`config.mk`:
```
export PLATFORM = asap7
export DESIGN_NAME = draw_sequencer_flat
export DESIGN_NICKNAME = d
export VERILOG_FILES = /design/src/rtl/draw_seq_if.sv /design/src/rtl/draw_sequencer.sv /design/src/flat_wrapper.sv
export SDC_FILE = /design/constraint.sdc
export NUM_CORES = 1
export LEC_CHECK = 0
export ABC_AREA = 0
export BUFFER_PORTS_ARGS = -buffer_cell BUFx4_ASAP7_75t_R
export CELL_PAD_IN_SITES_DETAIL_PLACEMENT = 0
export CELL_PAD_IN_SITES_GLOBAL_PLACEMENT = 1
export CORE_ASPECT_RATIO = 0.7
export CORE_MARGIN = 1
export CORE_UTILIZATION = 24
export CORNER = BC
export CTS_BUF_LIST = BUFx2_ASAP7_75t_R
export CTS_CLUSTER_SIZE = 28
export DETAILED_ROUTE_END_ITERATION = 6
export GPL_ROUTABILITY_DRIVEN = 0
export HOLD_SLACK_MARGIN = 15.0
export PLACE_DENSITY_LB_ADDON = 0.1
export RECOVER_POWER = 50
export SKIP_LAST_GASP = 1
export SYNTH_ARGS = -nofsm -noshare
export SYNTH_HDL_FRONTEND = slang
export SYNTH_SLANG_ARGS = --single-unit
```
`constraint.sdc`:
```
# times in ps, capacitances in fF
create_clock -name clock -period 260 [get_ports clock]
set_input_delay 0 -clock clock [delete_from_list [all_inputs] [get_ports clock]]
set_output_delay 0 -clock clock [all_outputs]
set_load 2 [all_outputs]
```
`src/rtl/draw_seq_if.sv`:
```
// draw_seq_if: renderer channels, control handshake and VGA pixel port of draw_sequencer
interface draw_seq_if #(
    parameter int NUM_SRC  = 3,
    parameter int X_W      = 9,
    parameter int Y_W      = 8,
    parameter int COLOUR_W = 6,
    parameter int AS_W     = (NUM_SRC > 1) ? $clog2(NUM_SRC) : 1
);
    logic                         init;
    logic                         idle;
    logic [NUM_SRC-1:0]           src_draw;
    logic [NUM_SRC-1:0]           src_done;
    logic [NUM_SRC-1:0]           src_write;
    logic [NUM_SRC*X_W-1:0]       src_x;
    logic [NUM_SRC*Y_W-1:0]       src_y;
    logic [NUM_SRC*COLOUR_W-1:0]  src_colour;
    logic [X_W-1:0]               x_position;
    logic [Y_W-1:0]               y_position;
    logic [COLOUR_W-1:0]          colour;
    logic                         VGA_enable;
    logic [AS_W-1:0]              active_src;
    logic                         idle_done;
    logic                         frame_overrun;
    logic [15:0]                  frame_miss_count;

    modport master (
        output init, idle, src_draw, src_done, src_write, src_x, src_y, src_colour,
        input  x_position, y_position, colour, VGA_enable, active_src,
               idle_done, frame_overrun, frame_miss_count
    );
    modport slave (
        input  init, idle, src_draw, src_done, src_write, src_x, src_y, src_colour,
        output x_position, y_position, colour, VGA_enable, active_src,
               idle_done, frame_overrun, frame_miss_count
    );
endinterface

```
`src/rtl/draw_sequencer.sv`:
```
// draw_sequencer: priority draw-channel mux onto the VGA port plus frame pacer
// Optional missed-frame counter enabled by DRAW_SEQ_STATS_EN.
module draw_sequencer #(
    parameter int NUM_SRC     = 3,
    parameter int X_W         = 9,
    parameter int Y_W         = 8,
    parameter int COLOUR_W    = 6,
    parameter int FRAME_COUNT = 833333,
    parameter int CNT_W       = 24
) (
    input logic clock,
    input logic reset,
    draw_seq_if.slave bus
);
    localparam int AS_W = (NUM_SRC > 1) ? $clog2(NUM_SRC) : 1;
    localparam logic [CNT_W-1:0] LAST = CNT_W'(FRAME_COUNT - 1);

    typedef enum logic {S_WAIT, S_PEND} state_t;

    state_t              state_q, state_d;
    logic [CNT_W-1:0]    cnt_q, cnt_d;
    logic [X_W-1:0]      x_q, x_d;
    logic [Y_W-1:0]      y_q, y_d;
    logic [COLOUR_W-1:0] colour_q, colour_d;
    logic                en_q, en_d;
    logic [AS_W-1:0]     as_q, as_d;
    logic                idle_done_q, idle_done_d;
    logic                overrun_q, overrun_d;
    logic                tick;

    // Scan from the top so the lowest eligible index wins.
    always_comb begin
        x_d = '0;
        y_d = '0;
        colour_d = '0;
        en_d = 1'b0;
        as_d = '0;
        for (int i = NUM_SRC - 1; i >= 0; i--) begin
            if (bus.src_draw[i] && !bus.src_done[i]) begin
                x_d = bus.src_x[i*X_W +: X_W];
                y_d = bus.src_y[i*Y_W +: Y_W];
                colour_d = bus.src_colour[i*COLOUR_W +: COLOUR_W];
                en_d = bus.src_write[i];
                as_d = AS_W'(i);
            end
        end
    end

    assign tick  = cnt_q == LAST;
    assign cnt_d = (bus.init || tick) ? '0 : cnt_q + 1'b1;

    // The idle_done_q guard keeps back-to-back pulses apart when PEND exits
    // one cycle before a WAIT tick.
    always_comb begin
        state_d = state_q;
        idle_done_d = 1'b0;
        overrun_d = 1'b0;
        if (bus.init) state_d = S_WAIT;
        else if (state_q == S_WAIT) begin
            state_d = (tick && !bus.idle) ? S_PEND : S_WAIT;
            idle_done_d = tick && bus.idle && !idle_done_q;
        end else if (bus.idle) begin
            state_d = S_WAIT;
            idle_done_d = !idle_done_q;
        end else overrun_d = tick;
    end

    always_ff @(posedge clock) begin
        if (reset) begin
            state_q <= S_WAIT;
            cnt_q <= '0;
            x_q <= '0;
            y_q <= '0;
            colour_q <= '0;
            en_q <= 1'b0;
            as_q <= '0;
            idle_done_q <= 1'b0;
            overrun_q <= 1'b0;
        end else begin
            state_q <= state_d;
            cnt_q <= cnt_d;
            x_q <= x_d;
            y_q <= y_d;
            colour_q <= colour_d;
            en_q <= en_d;
            as_q <= as_d;
            idle_done_q <= idle_done_d;
            overrun_q <= overrun_d;
        end
    end

    assign bus.x_position    = x_q;
    assign bus.y_position    = y_q;
    assign bus.colour        = colour_q;
    assign bus.VGA_enable    = en_q;
    assign bus.active_src    = as_q;
    assign bus.idle_done     = idle_done_q;
    assign bus.frame_overrun = overrun_q;

`ifdef DRAW_SEQ_STATS_EN
    logic [15:0] miss_q, miss_d;
    assign miss_d = bus.init ? '0 : (overrun_d && miss_q != 16'hFFFF) ? miss_q + 16'd1 : miss_q;
    always_ff @(posedge clock) begin
        if (reset) miss_q <= '0;
        else miss_q <= miss_d;
    end
    assign bus.frame_miss_count = miss_q;
`else
    assign bus.frame_miss_count = '0;
`endif
endmodule

```
`src/flat_wrapper.sv`:
```
// flat-port wrapper written by rule: the top's interface ports become plain ports
module draw_sequencer_flat 
#(
    parameter int NUM_SRC     = 3,
    parameter int X_W         = 9,
    parameter int Y_W         = 8,
    parameter int COLOUR_W    = 6,
    parameter int FRAME_COUNT = 833333,
    parameter int CNT_W       = 24
)
  (clock, reset, bus_init, bus_idle, bus_src_draw, bus_src_done, bus_src_write, bus_src_x, bus_src_y, bus_src_colour, bus_x_position, bus_y_position, bus_colour, bus_VGA_enable, bus_active_src, bus_idle_done, bus_frame_overrun, bus_frame_miss_count);
  draw_seq_if #(.NUM_SRC(NUM_SRC), .X_W(X_W), .Y_W(Y_W), .COLOUR_W(COLOUR_W)) bus_i ();
  input logic clock;
  input logic reset;
  input wire logic [$bits(bus_i.init)-1:0] bus_init;
  input wire logic [$bits(bus_i.idle)-1:0] bus_idle;
  input wire logic [$bits(bus_i.src_draw)-1:0] bus_src_draw;
  input wire logic [$bits(bus_i.src_done)-1:0] bus_src_done;
  input wire logic [$bits(bus_i.src_write)-1:0] bus_src_write;
  input wire logic [$bits(bus_i.src_x)-1:0] bus_src_x;
  input wire logic [$bits(bus_i.src_y)-1:0] bus_src_y;
  input wire logic [$bits(bus_i.src_colour)-1:0] bus_src_colour;
  output wire logic [$bits(bus_i.x_position)-1:0] bus_x_position;
  output wire logic [$bits(bus_i.y_position)-1:0] bus_y_position;
  output wire logic [$bits(bus_i.colour)-1:0] bus_colour;
  output wire logic [$bits(bus_i.VGA_enable)-1:0] bus_VGA_enable;
  output wire logic [$bits(bus_i.active_src)-1:0] bus_active_src;
  output wire logic [$bits(bus_i.idle_done)-1:0] bus_idle_done;
  output wire logic [$bits(bus_i.frame_overrun)-1:0] bus_frame_overrun;
  output wire logic [$bits(bus_i.frame_miss_count)-1:0] bus_frame_miss_count;
  assign bus_i.init = bus_init;
  assign bus_i.idle = bus_idle;
  assign bus_i.src_draw = bus_src_draw;
  assign bus_i.src_done = bus_src_done;
  assign bus_i.src_write = bus_src_write;
  assign bus_i.src_x = bus_src_x;
  assign bus_i.src_y = bus_src_y;
  assign bus_i.src_colour = bus_src_colour;
  assign bus_x_position = bus_i.x_position;
  assign bus_y_position = bus_i.y_position;
  assign bus_colour = bus_i.colour;
  assign bus_VGA_enable = bus_i.VGA_enable;
  assign bus_active_src = bus_i.active_src;
  assign bus_idle_done = bus_i.idle_done;
  assign bus_frame_overrun = bus_i.frame_overrun;
  assign bus_frame_miss_count = bus_i.frame_miss_count;
  draw_sequencer #(.NUM_SRC(NUM_SRC), .X_W(X_W), .Y_W(Y_W), .COLOUR_W(COLOUR_W), .FRAME_COUNT(FRAME_COUNT), .CNT_W(CNT_W)) u_core (.clock(clock), .reset(reset), .bus(bus_i));
endmodule
```
* Word level (Yosys, flattened, before mapping)
Cells that the tools add are included.
Word-level totals: register bits after elaboration 53, input bits 82, output and inout bits 44, word-level logic and storage cells 49
Cells by class: add/subtract/negate cells 1, equality and inequality tests 1, muxes and demuxes 19, bitwise gates (word level) 1, reductions and logical operators 17
Operators by type and width (number):
- 2-to-1 mux 9 bit | 3
- adder 24 x 1 -> 24 bit (second input constant) | 1
- equality test 24 x 20 -> 1 bit (second input constant) | 1
- 2-to-1 mux 8 bit | 3
- 2-to-1 mux 6 bit | 3
- 2-to-1 mux 1 bit | 9
- logical AND 1 bit | 6
- OR reduction 2 bit | 3
- logical NOT 1 bit | 5
- OR reduction 4 bit | 1
- OR reduction 3 bit | 1
- 2-to-1 mux 2 bit | 1
- logical OR 1 bit | 1
- NOT 1 bit | 1

* Longest topological paths before layout
Gate-level depths: netlist of the first run.
word-level depth 5, gate-level depth with buffers 6, depth with buffers taken out 4

* Least setup slack after synthesis of the first run
OpenSTA, ideal clock, no wires.
kind reg2reg, start register u_core.cnt_q[0], end register u_core.cnt_q[18], setup time 10.1 ps, arrival time 194.6 ps, required time 249.9 ps, slack 55.4 ps, cell stages (with the launch flop) 7, path buffers 2, period minus slack after synthesis 204.6 ps, cells stage by stage DFFHQNx1 > OR5x1 > BUFx6f > OR3x1 > BUFx6f > OR4x1 > OA211x2
Between the ends: longest elaborated chain between the ends 3, elaborated cells on any way between the ends 4, those cells by class add/sub: 1; eq/ne: 1; reduce/logical: 2
Ends and longest elaborated chain:
- start: declaration | RTL line draw_sequencer.sv:21 | logic [CNT_W-1:0] cnt_q, cnt_d;
- start signal: assignment | RTL line draw_sequencer.sv:81 | cnt_q <= cnt_d;
- parallel branches: the longest is 3 deep, another holds adder 24 x 1 -> 24 bit
Parallel ways; which one is timed is not known. A chain may end at the register's enable or synchronous reset.

* Worst setup path after layout of the first run
start register u_core.cnt_q[0], end register u_core.cnt_q[20]
Same word-level chain as after synthesis.

==> results.py, run 1 <==
metrics = {
    "run_status": {
        "status": "complete, no violations",
    },
    "logic_synthesis": {
        "yosysWarnings": 1,
        "number_of_instances_in_the_synthesized_netlist": 279,
        "synth_top_flop_cell": "DFFHQNx1",
        "netlist.area_leader.share_pct": 41.15,
        "sequential_element_share_of_the_synthesized_area_pct": 41.15,
        "syn_area_per_cell_um2": 0.1346,
        "synth_async_sr_flop_share_pct": 0,
        "synth_top_cell_by_area": "DFFHQNx1",
        "post_synth_main_area_contributors": "DFFHQNx1 41%, AO221x1 9.3%, OA211x2 9.0%, BUFx2 5.2%, INVx1 4.7%",
        "yosysUniqueCellTypes": 28,
        "ys_seq_elements": 53,
        "ys_top_cells_by_count": "53 x DFFHQNx1, 40 x INVx1, 29 x OA211x2, 27 x BUFx2, 24 x AO221x1",
        "most_common_cell_in_the_netlist": "DFFHQNx1",
        "synth_area_um2": 37.56,
    },
    "sta": {
        "clock_tree_skew_after_final_layout_ps": 5.376,
        "final.period_utilization_pct": 82.59,
        "fmaxAchievable_ghz": 4.657,
        "min_tclk_post_route_ps": 214.7,
        "finalHoldViolations": 0,
        "setup_total_negative_slack_ps": 0,
        "rsz_0062_raised_after_global_routing": "false",
        "worst-slew-pin-transition_ps": 139.2,
        "final-setup-viol-count": 0,
        "final_max_slew_viol_count": 0,
        "slew_headroom_pct": 56.51,
    },
    "cts": {
        "htree_num_levels": 2,
        "cts_tree": "built",
        "path_clk_slew_ps": 38,
        "cts_inserted_buffers": 5,
        "root_buffer": "BUFx2",
        "clock_path_buffers": 2,
        "cts_hold_buffers": 101,
        "insertion_delay_ps": 45,
        "cts.sink_count": 53,
        "post-cts-setup-buffer-count": 0,
        "ctsResizeCount": 0,
    },
    "power_and_ir_drop": {
        "p_leak_uw": 0.03565,
        "power-per-cell-area_nw_per_um2": 10360,
        "worst_ir_drop_on_vdd_mv": 2.764,
    },
    "critical_path": {
        "worst_ep_required_time_ps": 303,
        "startpoint_type": "flip-flop",
        "arrival_ps": 258,
        "critical_setup_path_class": "flip-flop to flip-flop",
        "critPathMaxFanout": 6,
        "crit_path_end_kind": "flip-flop",
    },
    "floorplan": {
        "core-area_um2": 152.9,
        "die_w_um": 16.95,
        "dieArea_um2": 211.3,
        "fp.dieH_um": 12.47,
        "initial_standard_cell_utilization_of_the_core_pct": 24.56,
        "floorplan.rows": 38,
        "io_pins": 126,
    },
    "global_route": {
        "first_global_vias": 3278,
        "global_route_wire_length_before_repair_mm": 1.602,
        "gr-total-overflow": 0,
        "largest_net_degree_at_the_start_of_global_routing": 27,
        "grt_usage_pct": 6.035,
    },
    "cells_and_area": {
        "finish.net_count": 619,
        "post-route-util_pct": 40.04,
        "final_antenna_diode_count": 0,
        "fraction_of_layout_cells_with_a_size_suffix_above_1_pct": 61.15,
        "sequential_cell_area_um2": 15.45,
        "stdcell_area_um2": 61.22,
        "multi_input_gate_area_in_the_final_layout_um2": 18.05,
        "synthToLayoutAreaGrowth_pct": 63.00,
        "fillers": 753,
    },
    "route": {
        "dr.pass1.iters": 4,
        "first_drt_iteration_drcs": 96,
        "post_drt_via_cell_ratio": 6.024,
        "route.detailed.drc": 0,
        "wl_per_cell_um": 1.818,
        "antenna_left": 0,
        "totalWireLength_mm": 1.116,
        "detailroute.via_count": 3699,
    },
    "hold_path": {
        "hold_path.class": "primary input to flip-flop",
    },
    "run": {
        "cap_violations": 0,
    },
    "placed_design": {
        "portBuffers": 109,
        "postPlaceCellArea_um2": 49.38,
        "hpwl_after_detailed_placement_um": 775,
    },
}
report_power, final:
group	internal (µW)	switching [µW]	leakage, µW
clock network	30.7	104	0.000315
logic	121	57.6	0.0267
registers	318	3.77	0.00865
routing by layer:
layer | GRT usage, % | up-vias | wire length [µm]
M2 | 14.54 | 1833 | 442
M6 | 0 | 0 | 0
M3 | 10.69 | 296 | 464
M1 | - | 1487 | -
M4 | 2.430 | 83 | 125
M7 | 0 | - | 0
M5 | 1.992 | 0 | 83
stage by stage:
| stage | hold slack (ps) | worst slack [ps] | instances | total power [µW] |
|---|---|---|---|---|
| finish | 15.71 | 45.25 | 614 | 634.5 |
| global placement | 26.27 | 44.26 | 451 | 451.5 |
| detailed placement | 26.35 | 41.89 | 451 | 451.0 |
| global route | 15.88 | 37.41 | 614 | 654.8 |
| floorplan | 7.699 | 55.35 | 294 | 391.6 |
| CTS | 6.362 | 43.48 | 560 | 614.9 |
kinds of logic after synthesis:
family	after synthesis	synth area share [%]
AO/OA/AOI/OAI	67	24.42
XOR/XNOR	3	1.281
buffers and inverters	69	10.68
flip-flops	53	41.15
other	1	0.1165
AND/OR/NAND/NOR	86	22.36
registers in the layout (all words and copies together), names as in the netlist, 2 cells and up:
register / cells
u_core.bus.active_src: 2
u_core.bus.colour: 6
u_core.bus.x_position: 9
u_core.bus.y_position: 8
u_core.cnt_q: 24
worst max-delay path: stages, from the launching register on:
cell and delay, ps:
DFFHQNx1 57, OR5x1 49, BUFx3 24, OR3x1 31, OR3x1 26, OA211x2 27
area by class of cell:
cell class                      count  area share (%)
Inverter                           40           2.858
Multi-Input combinational cell    156           29.48
Tie cell                           16           1.143
Clock buffer                        5          0.5954
Tap cell                           76           3.620
Clock inverter                      3          0.2858
Timing Repair Buffer              265           36.77
Sequential cell                    53           25.24
worst paths after layout:
check / endpoint / slack (ps) / cells after the start / from
hold reg to reg: u_core.cnt_q[22] / 46 / 1 / u_core.cnt_q[22]
setup / recovery: u_core.cnt_q[20] / 45 / 5 / u_core.cnt_q[0]
hold / removal: u_core.cnt_q[14] / 16 / 6 / reset
setup reg to reg: u_core.cnt_q[20] / 45 / 5 / u_core.cnt_q[0]
placed cells by master (no fill, tap or decap):
cell | netlist | routed
BUFx2 | 27 | 160
BUFx4 | 0 | 109
DFFHQNx1 | 53 | 53
INVx1 | 40 | 40
OA211x2 | 29 | 29
AO221x1 | 24 | 24
AND3x1 | 16 | 16
TIELOx1 | 1 | 16
NOR2x1 | 12 | 12
NAND2x1 | 11 | 11
OR4x1 | 9 | 9
OR3x1 | 9 | 9
AND2x2 | 7 | 7
OR2x2 | 6 | 6
NOR3x1 | 5 | 5
OR5x1 | 3 | 3
OR3x4 | 3 | 3
AOI211x1 | 3 | 3
OA21x2 | 3 | 3
OAI21x1 | 3 | 3
XOR2x2 | 3 | 3
INVx2 | 0 | 3
AND4x1 | 2 | 2
OA31x2 | 2 | 2
AO31x2 | 2 | 2
NAND3x1 | 1 | 1
AND5x1 | 1 | 1
AOI221x1 | 1 | 1
OR2x4 | 1 | 1
BUFx3 | 0 | 1
Power figures use the tool's default switching activity.
==> run 2: changes to the inputs <==
- ABC_AREA: 0 -> 1
- clock period: 260 -> 220 ps (I/O delays scaled with it)
==> results.py, run 2 <==
metrics = {
    "cts": {
        "path_clk_slew_ps": 38,
        "cts_inserted_buffers": 5,
        "insertion_delay_ps": 45,
        "cts.sink_count": 53,
        "clock_path_buffers": 2,
        "cts_tree": "built",
        "root_buffer": "BUFx2",
        "htree_num_levels": 2,
    },
    "critical_path": {
        "r2r_cells": 7,
        "critical_path_cell_count": 7,
        "cp_common_cell": "NOR2x2",
        "timing.rr.start": "u_core.cnt_q[17]",
        "worst_ep_required_time_ps": 255,
        "path_delay_family": "simple AND/OR/NAND/NOR gates",
        "reg2reg_to": "u_core.cnt_q[11]",
        "critPathLaunch": "u_core.cnt_q[17]",
        "arrival_ps": 223,
        "cp_num_buf_inv": 1,
        "crit_path_end": "u_core.cnt_q[11]",
        "path_cells": "NAND2x1, NOR2x2, NAND2x2, NOR2x2, AOI21x1, BUFx6f, AND3x2",
        "timing.reg2reg.setup_slack_ps": 33,
        "cpPeakStageDelay_ps": 57,
        "slowest_stage": "DFFHQNx1",
        "startpoint_type": "flip-flop",
        "critPathMaxFanout": 21,
        "critical_setup_path_class": "flip-flop to flip-flop",
        "crit_path_end_kind": "flip-flop",
    },
    "route": {
        "post_drt_via_cell_ratio": 5.327,
        "dr.pass1.iters": 4,
        "wl_per_cell_um": 1.576,
        "antenna_left": 0,
        "totalWireLength_mm": 1.171,
        "first_drt_iteration_drcs": 47,
        "route.detailed.drc": 0,
        "detailroute.via_count": 3958,
    },
    "cells_and_area": {
        "final_antenna_diode_count": 0,
        "synthToLayoutAreaGrowth_pct": 60.93,
        "fraction_of_layout_cells_with_a_size_suffix_above_1_pct": 65.20,
        "flip_flop_count_of_the_largest_register_after_layout": 24,
        "layout_common_cells": "197 x BUFx2, 109 x BUFx4, 53 x DFFHQNx1",
        "finish.net_count": 742,
        "layout.cells.most_common": "BUFx2",
        "registers.top_by_ff_count": "u_core.cnt_q",
    },
    "global_route": {
        "grt_usage_pct": 5.896,
        "first_global_vias": 3779,
        "global_route_wire_length_before_repair_mm": 1.782,
        "gr-total-overflow": 0,
        "largest_net_degree_at_the_start_of_global_routing": 27,
    },
    "sta": {
        "final.period_utilization_pct": 85.21,
        "rsz_0062_raised_after_global_routing": "false",
        "final_max_slew_viol_count": 0,
        "finalHoldViolations": 0,
        "hold_slack_ps": 18.90,
        "fin_ws_ps": 32.54,
        "setup_total_negative_slack_ps": 0,
        "clock_tree_skew_after_final_layout_ps": 4.597,
        "fmaxAchievable_ghz": 5.334,
        "worst-slew-pin-transition_ps": 113.8,
        "slew_headroom_pct": 64.43,
        "final-setup-viol-count": 0,
        "min_tclk_post_route_ps": 187.5,
    },
    "logic_synthesis": {
        "syn_area_per_cell_um2": 0.1202,
        "most_common_cell_in_the_netlist": "DFFHQNx1",
        "netlist.area_leader.share_pct": 35.31,
        "ys_top_cells_by_count": "53 x DFFHQNx1, 46 x INVx1, 35 x AND2x2, 32 x NAND2x1, 28 x NOR2x1",
        "synth_simple_gate_area_share_pct": 37.94,
        "synth_compound_area_share_pct": 14.72,
        "synth_area_um2": 43.77,
        "synth_top_cell_by_area": "DFFHQNx1",
        "sequential_element_share_of_the_synthesized_area_pct": 35.31,
        "synth_async_sr_flop_share_pct": 0,
        "yosys.area_share.adder_pct": 0,
        "ys_seq_elements": 53,
        "synthXorXnorAreaFrac_pct": 1.133,
        "post_synth_main_area_contributors": "DFFHQNx1 35%, AND2x2 7.0%, NAND2x1 6.4%, OA211x2 6.4%, NOR2x1 5.6%",
        "synth_comb_area_leader": "simple AND/OR/NAND/NOR gates",
        "number_of_instances_in_the_synthesized_netlist": 364,
        "yosysUniqueCellTypes": 27,
        "synth_top_flop_cell": "DFFHQNx1",
        "yosysWarnings": 1,
    },
    "floorplan": {
        "initial_standard_cell_utilization_of_the_core_pct": 24.57,
        "io_pins": 126,
        "dieArea_um2": 241.2,
        "floorplan.rows": 41,
        "fp.dieH_um": 13.30,
        "die_w_um": 18.14,
        "core-area_um2": 178.1,
    },
    "power_and_ir_drop": {
        "power-per-cell-area_nw_per_um2": 11020,
        "power.total_uw": 776.2,
        "worst_ir_drop_on_vdd_mv": 3.465,
        "p_leak_uw": 0.04518,
    },
    "run": {
        "cap_violations": 0,
    },
    "placed_design": {
        "portBuffers": 109,
        "dp_worst_setup_slack_ps": 36.74,
        "hpwl_after_detailed_placement_um": 830.1,
    },
    "run_status": {
        "status": "complete, no violations",
    },
    "hold_path": {
        "hold_path.class": "primary input to flip-flop",
    },
}
-- run 2: cell count changes in the layout (fill, tap and decap cells not counted), moves of 16 or more --
cell | before | now
NAND2x1 | 11 | 32
OR2x2 | 6 | 27
BUFx2 | 160 | 197
NOR2x1 | 12 | 28
AND2x2 | 7 | 35
AO21x1 | 0 | 26
AO221x1 | 24 | 0
-- run 2: logic make-up after synthesis --
| group | after synthesis |
|---|---|
| and+or+nand+nor | 164 |
| buffers and inverters | 81 |
| AOI/OAI and AO/OA | 62 |
| DFF | 53 |
| xor gates and xnor gates | 3 |
| other | 1 |
-- run 2: power by group --
group	leakage, µW	internal [µW]	switching, µW
Sequential	0.00865	376	4.06
Combinational	0.0362	157	75.2
Clock	0.000342	41.4	123
-- run 2: worst min path at each step --
stage             startpoint                       end  slack, ps  depth (start not counted)
2_1_floorplan       bus_idle            u_core.state_q         -5                          1
3_3_place_gp        bus_idle            u_core.state_q         14                          2
3_5_place_dp        bus_idle            u_core.state_q         14                          2
4_1_cts        bus_src_x[15]  u_core.bus.x_position[6]         -2                          4
5_1_grt         bus_src_x[6]  u_core.bus.x_position[6]         15                          5
6_report        bus_src_x[6]  u_core.bus.x_position[6]         19                          5
-- run 2: final cells by class --
cell class	count	area, µm²
Clock buffer	6	0.4374
Clock inverter	2	0.1312
Fill cell	928	107.7
Inverter	51	2.318
Multi-Input combinational cell	229	23.55
Sequential cell	53	15.45
Tap cell	82	2.391
Tie cell	16	0.6998
Timing Repair Buffer	304	25.46
-- run 2: layer usage --
metal	track usage, %	vias to the layer above	wire, µm
M7	0	-	0
M6	0	0	0
M5	3.681	0	86
M4	2.680	78	91
M3	10.47	181	525
M2	12.49	1997	467
M1	-	1702	-
-- run 2: what timing repair did --
action / in CTS / in global routing
setup buffers: 0 / 0
resized for setup: 0 / 0
hold buffers: 111 / 79
hold endpoints to repair: 29 / 24
-- run 2: worst min-delay path, cell delays in order --
cell and delay [ps]:
BUFx4 15, OR2x2 15, OA211x2 24, BUFx2 13, BUFx2 12
-- run 2: per-stage QoR --
| step | cells | instance area (µm²) | utilization (%) |
|---|---|---|---|
| 3_3_place_gp | 545 | 56.03 | 31.45 |
| 6_report | 743 | 70.44 | 39.54 |
| 4_1_cts | 664 | 64.69 | 36.32 |
| 3_5_place_dp | 545 | 56.03 | 31.45 |
| 5_1_grt | 743 | 70.44 | 39.54 |
| 2_1_floorplan | 379 | 44.43 | - |
==> run 3: changes to the inputs <==
- CORE_UTILIZATION: 24 -> 40
- clock period: 220 -> 229 ps (I/O delays scaled with it)
==> results.py, run 3 (synthesis results as in run 2) <==
metrics = {
    "cells_and_area": {
        "final_antenna_diode_count": 0,
        "finish.net_count": 727,
        "stdcell_area_um2": 68.69,
        "post-route-util_pct": 63.73,
        "layout.cells.most_common": "BUFx2",
        "registers.top_by_ff_count": "u_core.cnt_q",
        "synthToLayoutAreaGrowth_pct": 56.93,
        "fraction_of_layout_cells_with_a_size_suffix_above_1_pct": 64.09,
        "flip_flop_count_of_the_largest_register_after_layout": 24,
        "layout_common_cells": "184 x BUFx2, 109 x BUFx4, 53 x DFFHQNx1",
    },
    "power_and_ir_drop": {
        "cellInternalPower_uw": 547.5,
        "p_sw_share_pct": 25.78,
        "p_comb_share_pct": 29.6,
        "power-per-cell-area_nw_per_um2": 10740,
        "clock_power_share_pct": 21.0,
        "worst_ir_drop_on_vdd_mv": 3.775,
        "p_leak_uw": 0.04414,
        "sequential_group_share_of_total_power_pct": 49.4,
        "p_switching_uw": 190.2,
    },
    "critical_path": {
        "path_cells": "BUFx2, BUFx4, OR2x2, INVx1, AO21x1, BUFx2, OA211x2, BUFx2, BUFx2",
        "cp_num_buf_inv": 6,
        "worst_ep_required_time_ps": 265,
        "cpPeakStageDelay_ps": 76,
        "cp_common_cell": "BUFx2",
        "critPathMaxFanout": 27,
        "crit_path_end_kind": "flip-flop",
        "arrival_ps": 230,
        "slowest_stage": "INVx1",
        "path_delay_family": "buffers and inverters",
        "startpoint_type": "primary input",
        "critical_setup_path_class": "primary input to flip-flop",
    },
    "placed_design": {
        "hpwl_after_detailed_placement_um": 744,
        "portBuffers": 109,
        "postPlaceCellArea_um2": 55.27,
    },
    "floorplan": {
        "core-area_um2": 107.8,
        "io_pins": 126,
        "initial_standard_cell_utilization_of_the_core_pct": 40.61,
        "floorplan.rows": 32,
        "die_w_um": 14.50,
        "dieArea_um2": 155.9,
        "fp.dieH_um": 10.75,
    },
    "cts": {
        "insertion_delay_ps": 45,
        "root_buffer": "BUFx2",
        "clock_path_buffers": 2,
        "cts.sink_count": 53,
        "cts_inserted_buffers": 5,
        "htree_num_levels": 2,
        "path_clk_slew_ps": 36,
        "cts_tree": "built",
    },
    "route": {
        "antenna_left": 0,
        "m2_routed_wirelength_after_detailed_routing_um": 387,
        "m3RoutedLength_um": 509,
        "m4_wirelength_um": 100,
        "dr.pass1.iters": 4,
        "totalWireLength_mm": 1.087,
        "detailroute.via_count": 3926,
        "first_drt_iteration_drcs": 79,
        "route.detailed.drc": 0,
        "wl_per_cell_um": 1.531,
        "post_drt_via_cell_ratio": 5.530,
    },
    "sta": {
        "clock_tree_skew_after_final_layout_ps": 5.740,
        "min_tclk_post_route_ps": 193.3,
        "final-setup-viol-count": 0,
        "slew_headroom_pct": 56.45,
        "fmaxAchievable_ghz": 5.175,
        "final.period_utilization_pct": 84.39,
        "setup_total_negative_slack_ps": 0,
        "worst-slew-pin-transition_ps": 139.4,
        "rsz_0062_raised_after_global_routing": "false",
        "final_max_slew_viol_count": 0,
        "finalHoldViolations": 0,
    },
    "global_route": {
        "largest_net_degree_at_the_start_of_global_routing": 28,
        "gr-total-overflow": 0,
        "global_route_wire_length_before_repair_mm": 1.648,
        "first_global_vias": 3763,
        "grt_usage_pct": 8.352,
    },
    "hold_path": {
        "hold_path.class": "primary input to flip-flop",
    },
    "run": {
        "cap_violations": 0,
    },
    "run_status": {
        "status": "complete, no violations",
    },
}
run 3: cell count changes in the layout (fill, tap and decap cells not counted), sizes merged:
cell | previous run | this run
BUF | 310 | 295
run 3: worst min-delay path: stages:
cell and delay (ps):
BUFx4 15, INVx1 37, AND3x1 23
run 3: area by class of cell:
type                       instances  area (µm²)
clock buffer                       6      0.4374
multi-input combinational        229       23.55
sequential                        53       15.45
timing repair buffer             289       24.28
tap                               64       1.866
tie                               16      0.6998
inverter                          51       2.274
fill                             602       39.09
clock inverter                     2      0.1312
run 3: power by group through the flow:
stage / Sequential [µW] / Combinational, µW / Clock [µW]
CTS: 365 / 188 / 159
floorplan: 377 / 80.4 / 0
finish: 365 / 218 / 155
detailed placement: 378 / 148 / 0
global placement: 378 / 148 / 0
global route: 365 / 227 / 168
run 3: metal layers:
metal | share of wire, % | track usage, % | vias up
M2 | 36 | 16.75 | 1975
M7 | 0 | 0 | -
M6 | 0 | 0 | 0
M5 | 8.2 | 3.604 | 2
M3 | 47 | 16.54 | 187
M1 | - | - | 1673
M4 | 9.2 | 4.038 | 89
run 3: metrics by stage:
stage / total power [µW] / hold slack (ps) / std cells / worst slack [ps]
floorplan: 457.8 / -5.266 / 379 / 53.89
detailed placement: 525.8 / 13.05 / 525 / 44.67
global route: 760.7 / 17.88 / 710 / 26.32
global placement: 525.8 / 13.02 / 525 / 47.14
finish: 737.7 / 20.30 / 710 / 35.75
CTS: 710.9 / 1.708 / 640 / 42.08
run 3: worst paths after layout:
kind                   start                  endpoint  slack [ps]  cells after the start
min reg2reg  u_core.cnt_q[0]           u_core.cnt_q[0]          47                      1
max          bus_src_done[0]      u_core.bus.colour[4]          36                      9
min                    reset  u_core.bus.active_src[0]          20                      3
max reg2reg  u_core.cnt_q[2]           u_core.cnt_q[9]          38                      8
run 3: repair_timing:
| item | CTS | global route |
|---|---|---|
| setup buffers | 0 | 0 |
| resized for setup | 0 | 0 |
| hold buffers | 107 | 70 |
| endpoints found under the hold margin | 31 | 24 |
| setup endpoints to repair | 0 | 0 |
